<file path="config.mk">
export PLATFORM = ihp-sg13g2
export DESIGN_NAME = load_level_counter
export DESIGN_NICKNAME = d
export VERILOG_FILES = /design/src/rtl/load_level_counter.sv
export SDC_FILE = /design/constraint.sdc
export NUM_CORES = 1
export LEC_CHECK = 0
export BUFFER_PORTS_ARGS = -buffer_cell sg13g2_buf_1
export CORE_AREA = 25 25 88 91
export DETAILED_ROUTE_END_ITERATION = 10
export DIE_AREA = 0 0 113 116
export PLACE_DENSITY = 0.42
export SYNTH_ARGS = -nofsm -noshare
export SYNTH_HDL_FRONTEND = slang
export SYNTH_SLANG_ARGS = --single-unit
</file>
<file path="constraint.sdc">
create_clock -name clk -period 0.9 [get_ports clk]
set_input_delay 0.09 -clock clk [delete_from_list [all_inputs] [get_ports clk]]
set_output_delay 0.09 -clock clk [all_outputs]
set_load 0.01 [all_outputs]
</file>
<file path="src/rtl/load_level_counter.sv">
// Saturating up/down level counter with hysteretic zone FSM and optional
// sticky error flags (enabled by defining LOAD_LEVEL_ERR_FLAGS_EN).
module load_level_counter #(
   parameter int WIDTH     = 4,
   parameter int MAX_LEVEL = 15,
   parameter int HI_THRESH = 12,
   parameter int LO_THRESH = 3,
   parameter int HYST      = 2
) (
   input  logic             clk,
   input  logic             reset,
   input  logic             en,
   input  logic             inc,
   input  logic             dec,
   input  logic             load,
   input  logic [WIDTH-1:0] load_val,
   input  logic             clr_err,
   output logic [WIDTH-1:0] level,
   output logic             full,
   output logic             empty,
   output logic [1:0]       zone,
   output logic             ovf_err,
   output logic             unf_err
);

   typedef enum logic [1:0] {
      Z_LOW  = 2'b00,
      Z_MID  = 2'b01,
      Z_HIGH = 2'b10,
      Z_ILL  = 2'b11
   } zone_e;

   localparam logic [WIDTH-1:0] MAX_L  = WIDTH'(MAX_LEVEL);
   localparam logic [WIDTH-1:0] HI_L   = WIDTH'(HI_THRESH);
   localparam logic [WIDTH-1:0] LO_L   = WIDTH'(LO_THRESH);
   localparam logic [WIDTH-1:0] UP_L   = WIDTH'(LO_THRESH + HYST);
   localparam logic [WIDTH-1:0] DOWN_L = WIDTH'(HI_THRESH - HYST);

   logic [WIDTH-1:0] level_q, level_d;
   zone_e            zone_q, zone_d;

   always_ff @(posedge clk or posedge reset) begin
      if (reset) begin
         level_q <= '0;
         zone_q  <= Z_LOW;
      end else begin
         level_q <= level_d;
         zone_q  <= zone_d;
      end
   end

   always_comb begin
      level_d = level_q;
      if (en) begin
         if (load) begin
            level_d = (load_val > MAX_L) ? MAX_L : load_val;
         end else if (inc && !dec) begin
            if (level_q != MAX_L) level_d = level_q + 1'b1;
         end else if (dec && !inc) begin
            if (level_q != '0) level_d = level_q - 1'b1;
         end
      end
   end

   // Zone tracks the registered level, hence lags it by one edge.
   always_comb begin
      zone_d = zone_q;
      unique case (zone_q)
         Z_LOW: begin
            if (level_q >= HI_L)      zone_d = Z_HIGH;
            else if (level_q >= UP_L) zone_d = Z_MID;
            else                      zone_d = Z_LOW;
         end
         Z_MID: begin
            if (level_q >= HI_L)      zone_d = Z_HIGH;
            else if (level_q <= LO_L) zone_d = Z_LOW;
            else                      zone_d = Z_MID;
         end
         Z_HIGH: begin
            if (level_q <= LO_L)        zone_d = Z_LOW;
            else if (level_q <= DOWN_L) zone_d = Z_MID;
            else                        zone_d = Z_HIGH;
         end
         default: zone_d = Z_LOW;
      endcase
   end

   assign level = level_q;
   assign zone  = zone_q;
   assign full  = (level_q == MAX_L);
   assign empty = (level_q == '0);

`ifdef LOAD_LEVEL_ERR_FLAGS_EN
   logic ovf_ev, unf_ev;
   logic ovf_q, ovf_d;
   logic unf_q, unf_d;

   always_comb begin
      ovf_ev = 1'b0;
      unf_ev = 1'b0;
      if (en) begin
         if (load)               ovf_ev = (load_val > MAX_L);
         else if (inc && !dec)   ovf_ev = (level_q == MAX_L);
         else if (dec && !inc)   unf_ev = (level_q == '0);
      end
      // A new event outranks a clear in the same cycle.
      ovf_d = ovf_ev | (ovf_q & ~(en & clr_err));
      unf_d = unf_ev | (unf_q & ~(en & clr_err));
   end

   always_ff @(posedge clk or posedge reset) begin
      if (reset) begin
         ovf_q <= 1'b0;
         unf_q <= 1'b0;
      end else begin
         ovf_q <= ovf_d;
         unf_q <= unf_d;
      end
   end

   assign ovf_err = ovf_q;
   assign unf_err = unf_q;
`else
   logic unused_clr;
   assign unused_clr = clr_err;
   assign ovf_err    = 1'b0;
   assign unf_err    = 1'b0;
`endif

endmodule

</file>
==> out/metrics.yaml, run 1 <==
slew_violations: 0
synth_cell_type_count: 24
drc: 0
die_w_um: 113
drt-initial-drc-count: 27
cts_tree: "built"
hold_class: "input port to flop"
grt_overflow: 0
ys_ff_latch: 6
path_clk_slew_ps: 50
syn_area_sq_um: 791
nets: 99
yosysWarnings: 1
setup_violations: 2
insertion_delay_ps: 150
syn_inst: 55
std_cell_rows: 17
maxCapViolations: 0
initial_core_util: 0.197
worstSetupPathType: "flop to flop"
setup_ws_ps: -9.16
via_per_inst: 5.43
peakVddDrop_mv: 4.00
power_density_mw_per_mm2: 1110
path_max_fanout: 8
grt_pass1_wl_um: 3320
post-route-min-period_ps: 909
fillers: 300
violations: "negative setup slack"
routed_wl_um: 2180
pre_cts_ws_ps: -23.9
pin_count: 21
drv_fanout: 0
fp.dieH_um: 116
clock-sinks: 6
vias: 472
worst_setup_path_end_kind: "flop"
area_growth_pct: 30.3
fin_worst_skew_ps: 5.86
rsz0062_at_grt: "yes"
die-area_sq_mm: 0.0131
period_share: 1.01
grt_max_degree: 9
synth_area_per_cell_sq_um: 14.4
nWellTaps: 0
n_antenna_cell: 0
coreArea_sq_mm: 0.00401
routedWlPerCell_um: 25.0
dp_hpwl_um: 1800
p_total_mw: 1.15
ys.flop_type: "dfrbpq_1"
place_congestion: 0.529
slew_headroom: 0.931
first_pass_iters: 4
grt_pass1_vias: 514
final_layout_size_suffix_gt1_frac: 0.184
status: "finished with violations"
cts_buffers: 3
critPathRequiredTime_ps: 930
start_kind: "flop"
finalHoldViolations: 0
root_buffer: "buf_2"
critPathArrivalTime_ps: 930
track_usage: 0.0240
worstMarginPinSlew_ps: 172
cts_buffer_depth: 2
ant_nets: 0
leakage_nw: 186
antenna_found_initial: 0
place.port_buffers: 17
htreeDepth: 1
ys_seq_area_frac: 0.372
fmax_mhz: 1100
-- cell usage after synthesis (2+ instances only) --
cell	number	share of area
a21o_1	2	0.032
a22oi_1	5	0.069
buf_1	2	0.018
dfrbpq_1	6	0.37
inv_1	6	0.041
nand2_1	2	0.018
nand3_1	6	0.069
nor2_1	3	0.028
o21ai_1	8	0.092
-- repair_timing --
item                       in CTS  in global routing
hold buffers                    0                  0
gates resized for setup         1                  2
setup buffers                   1                  2
setup endpoints to repair       4                  5
hold endpoints to repair        0                  0
pin swaps                       1                  2
-- critical path: stages (launching register included) --
cell and delay [ps]:
dfrbpq_2 200, nor4_2 160, o21ai_1 80, a21o_2 180, buf_1 90, a22oi_1 60
-- metrics by stage --
step | utilization | instance area (sq um) | std cells | setup TNS (ps) | hold slack [ps]
after CTS | 0.253 | 1010 | 86 | -17.1 | 161
after detailed placement | 0.242 | 971 | 81 | -57.5 | 314
after floorplan | - | 806 | 56 | -59.0 | 231
after global routing | 0.257 | 1030 | 87 | -259 | 153
final | 0.257 | 1030 | 87 | -10.9 | 161
after global placement | 0.242 | 971 | 81 | -48.0 | 304
-- logic make-up (layout without fill, tap and decap cells) --
logic type,count (synthesis),after routing,share of synthesized area
other cells,1,2,0.00918
mux,1,1,0.0229
compound gates,17,17,0.222
buf+inv,10,41,0.108
flops,6,6,0.372
xor+xnor,1,1,0.0184
simple gates,19,19,0.248
-- worst paths after layout --
check                      endpoint  cells past startpoint        start  slack (ps)
min reg2reg                 zone[0]                      1      zone[0]         330
min                        level[1]                      3  load_val[1]         160
min in group asynchronous  level[3]                      2        reset         270
max in group asynchronous  level[2]                      2        reset         610
max                        level[2]                      5     level[3]          -9
max reg2reg                level[2]                      5     level[3]          -9
-- flip-flops by register name, indices dropped and copies added, names as in the netlist --
register,flops
zone,2
level,4
-- cell type report --
cell class,count,area (sq um),area share
multi-input combinational,38,414,0.401
sequential,6,301,0.292
timing repair buffer,31,234,0.227
clock buffer,4,34.5,0.0335
inverter,6,32.7,0.0317
tie,2,14.5,0.0141
-- layer usage --
metal	routed length, um	up-vias	part of all wire	track usage
Metal1	-	261	-	-
Metal2	1020	208	0.47	0.0534
Metal3	1150	3	0.53	0.0431
Metal4	10	0	0.0046	0
Metal5	0	-	0	0
-- where the power goes --
group          internal, mW  switching [mW]
clock network        0.0780          0.0695
registers             0.503          0.0667
logic                 0.192           0.238
-- layout by cell type, fill, tap and decap left out, types with 2 or more instances in the layout --
master    instances
tielo             2
nor2_1            3
nand2_1           2
buf_2             8
dfrbpq_1          2
buf_1            27
nand3_1           6
o21ai_1           8
dfrbpq_2          4
inv_1             6
a22oi_1           5
(Power assumes the default switching activity.)
==> run 2: changes to the inputs <==
--- a/config.mk
+++ b/config.mk
@@ -7,6 +7,7 @@
 export LEC_CHECK = 0
 export BUFFER_PORTS_ARGS = -buffer_cell sg13g2_buf_1
 export CORE_AREA = 25 25 88 91
+export CTS_BUF_LIST = sg13g2_buf_16
 export DETAILED_ROUTE_END_ITERATION = 10
 export DIE_AREA = 0 0 113 116
 export PLACE_DENSITY = 0.42
==> run 2 against run 1 <==
The flow now finishes without violations. Count of clock-buffer cells in the layout shrank 1. Register-to-register slack barely moved. Clock power grew to 4.1 times the previous value. Flip-flop and latch count is the same. Critical path type unchanged. Critical endpoint unchanged.
==> out/metrics.yaml, run 2 (synthesized netlist as in run 1, its figures left out) <==
status: "complete, no violations"
cp_cell_sequence: "nor4_2, o21ai_1, a21o_2, buf_1, a22oi_1"
peakVddDrop_mv: 3.70  # -7.5%
vias: 485  # +2.8%
cts_buffers: 3  # unchanged
grt_pass1_vias: 524  # +1.9%
first_pass_iters: 4  # unchanged
cpPeakStageDelay_ps: 190  # about the same
final_layout_size_suffix_gt1_frac: 0.180  # -0.00413
drc: 0  # unchanged
grt_overflow: 0  # unchanged
leakage_nw: 182  # -2.0%
std_cell_rows: 17  # unchanged
routed_wl_um: 2150  # -1.3%
switching_share: 0.262  # -0.0645
pin_count: 21  # unchanged
slew_headroom: 0.928  # -0.00311
drv_fanout: 0  # unchanged
antenna_found_initial: 0  # unchanged
place_congestion: 0.529  # unchanged
fp.dieH_um: 116  # unchanged
grt_max_degree: 9  # unchanged
initial_core_util: 0.197  # unchanged
pwr-share-comb: 0.269  # -0.106
finalHoldViolations: 0  # unchanged
final_common_cell: "buf_1"
track_usage: 0.0232  # -0.000783
stdcell_area_sq_mm: 0.00115  # +12%
post-route-util: 0.287  # +0.0303
clock-sinks: 6  # unchanged
cts_tree: "built"
path_max_fanout: 8  # unchanged
dp_hpwl_um: 1800  # unchanged
fmax_mhz: 1120  # +1.6%
place.port_buffers: 17  # unchanged
period_share: 0.995  # -0.0156
n_antenna_cell: 0  # unchanged
placed_area_sq_um: 971  # unchanged
largest_reg_flops: 4  # unchanged
ant_nets: 0  # unchanged
die-area_sq_mm: 0.0131  # unchanged
nWellTaps: 0  # unchanged
maxCapViolations: 0  # unchanged
start_kind: "flop"
via_per_inst: 5.45  # +0.45%
multiInputGateArea_sq_um: 414  # unchanged
intPower_mw: 1.19  # +53%
htreeDepth: 1  # unchanged
critPathRequiredTime_ps: 890  # -40 ps
power_frac_seq: 0.356  # -0.141
hold_class: "input port to flop"
path_clk_slew_ps: 20  # -30 ps
mostFrequentLayoutCells: "28 x buf_1, 8 x o21ai_1, 7 x inv_1"
worstMarginPinSlew_ps: 180  # +7.79 ps
nets: 101  # +2.0%
drt-initial-drc-count: 52  # +93%
setup_violations: 0  # -2
worstSetupPathType: "flop to flop"
rsz0062_at_grt: "yes"
critPathArrivalTime_ps: 890  # -40 ps
coreArea_sq_mm: 0.00401  # unchanged
insertion_delay_ps: 120  # -30 ps
power_switching_mw: 0.421  # +12%
slew_violations: 0  # unchanged
power_density_mw_per_mm2: 1390  # +25%
grt_pass1_wl_um: 3270  # -1.5%
fillers: 289  # -3.7%
root_buffer: "buf_16"
pwr-share-clk: 0.375  # +0.246
cts_buffer_depth: 2  # unchanged
worst_setup_path_end_kind: "flop"
crit_slowest_cell: "dfrbpq_2"
setup-tns-final_ps: 0  # +10.9 ps
hold_buffers: 0  # unchanged
ff_latch_area_sq_um: 301  # unchanged
fin_worst_skew_ps: 1.09  # -4.78 ps
post-route-min-period_ps: 895  # -14.1 ps
die_w_um: 113  # unchanged
routedWlPerCell_um: 24.2  # -3.5%
area_growth_pct: 45.6
## run 2: cell types whose count changed in the layout (fill, tap and decap cells not counted), sizes merged
| cell | change |
|---|---|
| buf | +1 |
| inv | +1 |
## run 2: worst paths after layout
path                                  to  cells after the start        start  slack (ps)
worst max-delay path            level[2]                      5     level[1]           5
worst min-delay path            level[1]                      3  load_val[1]         200
worst max register to register  level[2]                      5     level[1]           5
worst min register to register   zone[0]                      1      zone[0]         320
max in group asynchronous       level[2]                      2        reset         560
min in group asynchronous       level[3]                      2        reset         310
## run 2: what timing repair did
action | in CTS | in global routing
setup buffers | 1 | 3
gates resized for setup | 1 | 2
setup endpoints to repair | 4 | 4
pin swaps | 1 | 2
## run 2: worst max-delay path, delay by kind of cell (launching register included)
family	cells	cell delay [ps]
compound gates	3	330
buf+inv	1	90
flops	1	190
simple gates	1	160
## run 2: final cells by class
| type | instances | share of cell area |
|---|---|---|
| Multi-Input combinational cell | 38 | 0.359 |
| Timing Repair Buffer | 33 | 0.216 |
| Sequential cell | 6 | 0.261 |
| Clock inverter | 1 | 0.00472 |
| Inverter | 6 | 0.0283 |
| Clock buffer | 3 | 0.118 |
| Tie cell | 2 | 0.0126 |
## run 2: stage by stage
stage          total power [mW]  hold slack, ps  std cells  setup slack [ps]
2_1_floorplan             0.826             231         56             -17.5
3_3_place_gp              0.999             304         81             -18.5
3_5_place_dp               1.00             314         81             -23.9
4_1_cts                    1.61             195         86             -2.20
5_1_grt                    1.70             207         89             -50.0
6_report                   1.61             197         89              4.90
## run 2: power groups by stage
| stage | clock network [mW] | logic [mW] | registers (mW) |
|---|---|---|---|
| 3_5_place_dp | 0 | 0.426 | 0.576 |
| 5_1_grt | 0.625 | 0.489 | 0.589 |
| 3_3_place_gp | 0 | 0.424 | 0.576 |
| 4_1_cts | 0.607 | 0.430 | 0.575 |
| 6_report | 0.603 | 0.432 | 0.572 |
| 2_1_floorplan | 0 | 0.227 | 0.599 |
## run 2: metal layers
metal / wire length (um) / vias up / GRT usage
Metal5: 0 / - / 0
Metal4: 33 / 0 / 0
Metal3: 1150 / 4 / 0.0420
Metal2: 965 / 215 / 0.0513
Metal1: - / 266 / -
==> run 3: changes to the inputs <==
--- a/config.mk
+++ b/config.mk
@@ -5,12 +5,12 @@
 export SDC_FILE = /design/constraint.sdc
 export NUM_CORES = 1
 export LEC_CHECK = 0
-export BUFFER_PORTS_ARGS = -buffer_cell sg13g2_buf_1
 export CORE_AREA = 25 25 88 91
 export CTS_BUF_LIST = sg13g2_buf_16
 export DETAILED_ROUTE_END_ITERATION = 10
 export DIE_AREA = 0 0 113 116
-export PLACE_DENSITY = 0.42
+export DONT_BUFFER_PORTS = 1
+export PLACE_DENSITY = 0.35
 export SYNTH_ARGS = -nofsm -noshare
 export SYNTH_HDL_FRONTEND = slang
 export SYNTH_SLANG_ARGS = --single-unit
==> run 3 against run 2 <==
The flow now finishes with violations (negative setup slack). Final cell count fell by 18%. Count of clock-buffer cells in the layout stayed put. Combinational power fell by 16%. Maximum frequency is 0.63% lower. Die area stayed put. Global-route usage unchanged. Cell area is 10% lower.
==> out/metrics.yaml, run 3 (synthesized netlist as in run 1, its figures left out) <==
status: "finished with violations"
violations: "negative setup slack"
final_common_cell: "buf_1"
leakage_nw: 190  # +4.2%
worst_setup_path_end_kind: "flop"
drc: 0  # unchanged
grt_pass1_wl_um: 3230  # -1.3%
worstMarginPinSlew_ps: 186  # +6.01 ps
routedWlPerCell_um: 27.9  # +15%
critPathRequiredTime_ps: 890  # about the same
drv_fanout: 0  # unchanged
initial_core_util: 0.197  # unchanged
nWellTaps: 0  # unchanged
vias: 426  # -12%
fp.dieH_um: 116  # unchanged
hold_class: "input port to flop"
hp-start: "load_val[0]"
power_density_mw_per_mm2: 1490  # +7.1%
worstSetupPathType: "flop to flop"
antenna_found_initial: 0  # unchanged
place_inst: 64  # -21%
path_clk_slew_ps: 20  # about the same
routed_wl_um: 2040  # -5.4%
coreArea_sq_mm: 0.00401  # unchanged
setup_ws_ps: -0.814  # -5.71 ps
n_antenna_cell: 0  # unchanged
cts_tree: "built"
grt_pass1_vias: 432  # -18%
setup_violations: 1  # +1
grt_overflow: 0  # unchanged
p_total_mw: 1.54  # -4.0%
ant_nets: 0  # unchanged
min_to: "level[0]"
clock-sinks: 6  # unchanged
slew_headroom: 0.926  # -0.00240
die_w_um: 113  # unchanged
largest_reg_flops: 4  # unchanged
fin_worst_skew_ps: 0.122  # -0.963 ps
hold_depth: 2  # -1
drt-initial-drc-count: 14  # -73%
critPathArrivalTime_ps: 890  # about the same
rsz0062_at_grt: "yes"
slew_violations: 0  # unchanged
root_buffer: "buf_16"
via_per_inst: 5.84  # +7.1%
nets: 86  # -15%
pre_cts_ws_ps: -18.3  # +5.62 ps
final_layout_size_suffix_gt1_frac: 0.178  # -0.00169
cts_buffers: 3  # unchanged
ff2ff_setup_slack_ps: -0.8  # about the same
path_max_fanout: 8  # unchanged
track_usage: 0.0232  # unchanged
post-route-min-period_ps: 901  # +5.71 ps
timing.rr.end: "level[2]"
cts_buffer_depth: 2  # unchanged
start_kind: "flop"
place.port_buffers: 0  # -17
grt_max_degree: 9  # unchanged
maxCapViolations: 0  # unchanged
pin_count: 21  # unchanged
r2r_cells: 5  # unchanged
period_share: 1.00  # +0.00635
setup-tns-final_ps: -0.814  # -0.814 ps
finalHoldViolations: 0  # unchanged
whs_ps: 124  # -73.8 ps
peakVddDrop_mv: 4.40  # +19%
first_pass_iters: 3  # -1
die-area_sq_mm: 0.0131  # unchanged
dp_hpwl_um: 1650  # -7.8%
area_growth_pct: 30.5
place_congestion: 0.491  # -7.2%
std_cell_rows: 17  # unchanged
wl_metal4_um: 0  # -100%
route.metal3.wl_um: 816  # -29%
htreeDepth: 1  # unchanged
rr_startpoint: "level[3]"
metal2_length_um: 1220  # +26%
fillers: 290  # +0.35%
instances_no_fill: 73  # -18%
mostFrequentLayoutCells: "15 x buf_1, 8 x o21ai_1, 6 x inv_1, 6 x nand3_1, 5 x a22oi_1"
fmax_mhz: 1110  # -0.63%
insertion_delay_ps: 120  # about the same
==> run 3: final cells by class <==
class,count,area [sq um],area share
multi-input cells,38,406,0.394
flip-flops and latches,6,301,0.292
repair buffers,18,142,0.137
clock buffers,3,136,0.132
inverters,6,32.7,0.0316
tie cells,2,14.5,0.0141
==> run 3: metrics by stage <==
step                instance area, sq um   util
floorplan                            806      -
global placement                     844  0.210
detailed placement                   844  0.210
CTS                                  987  0.246
global route                        1030  0.257
finish                              1030  0.257
==> run 3: how the worst max path moves through the flow <==
stage	from	endpoint	slack, ps	depth (start not counted)
finish	level[3]	level[2]	-0.8	5
global route	level[3]	level[1]	-80	5
CTS	level[2]	level[0]	5	5
detailed placement	level[2]	level[0]	-20	5
global placement	level[2]	level[0]	-20	5
floorplan	level[0]	level[2]	-20	7
==> run 3: report_power, final <==
part / internal [mW] / switching [mW] / total [mW]
registers: 0.506 / 0.0790 / 0.585
clock network: 0.483 / 0.112 / 0.596
logic: 0.166 / 0.195 / 0.361
==> run 3: critical path, cell delays in order, from the launching register on <==
cell and delay, ps:
dfrbpq_2 190, nor4_2 170, o21ai_1 90, a21o_2 190
buf_1 90, a22oi_1 60
==> run 3: routing by layer <==
metal	share of wire	global-route usage	up-vias
Metal1	-	-	237
Metal2	0.60	0.0608	189
Metal3	0.40	0.0344	0
Metal4	0	0	0
Metal5	0	0	-
==> run 3: what timing repair did <==
action	CTS	global route
cloned	0	0
hold endpoints to repair	0	0
setup endpoints to repair	4	4
setup buffers	0	6
resized for setup	2	1
hold buffers	0	0
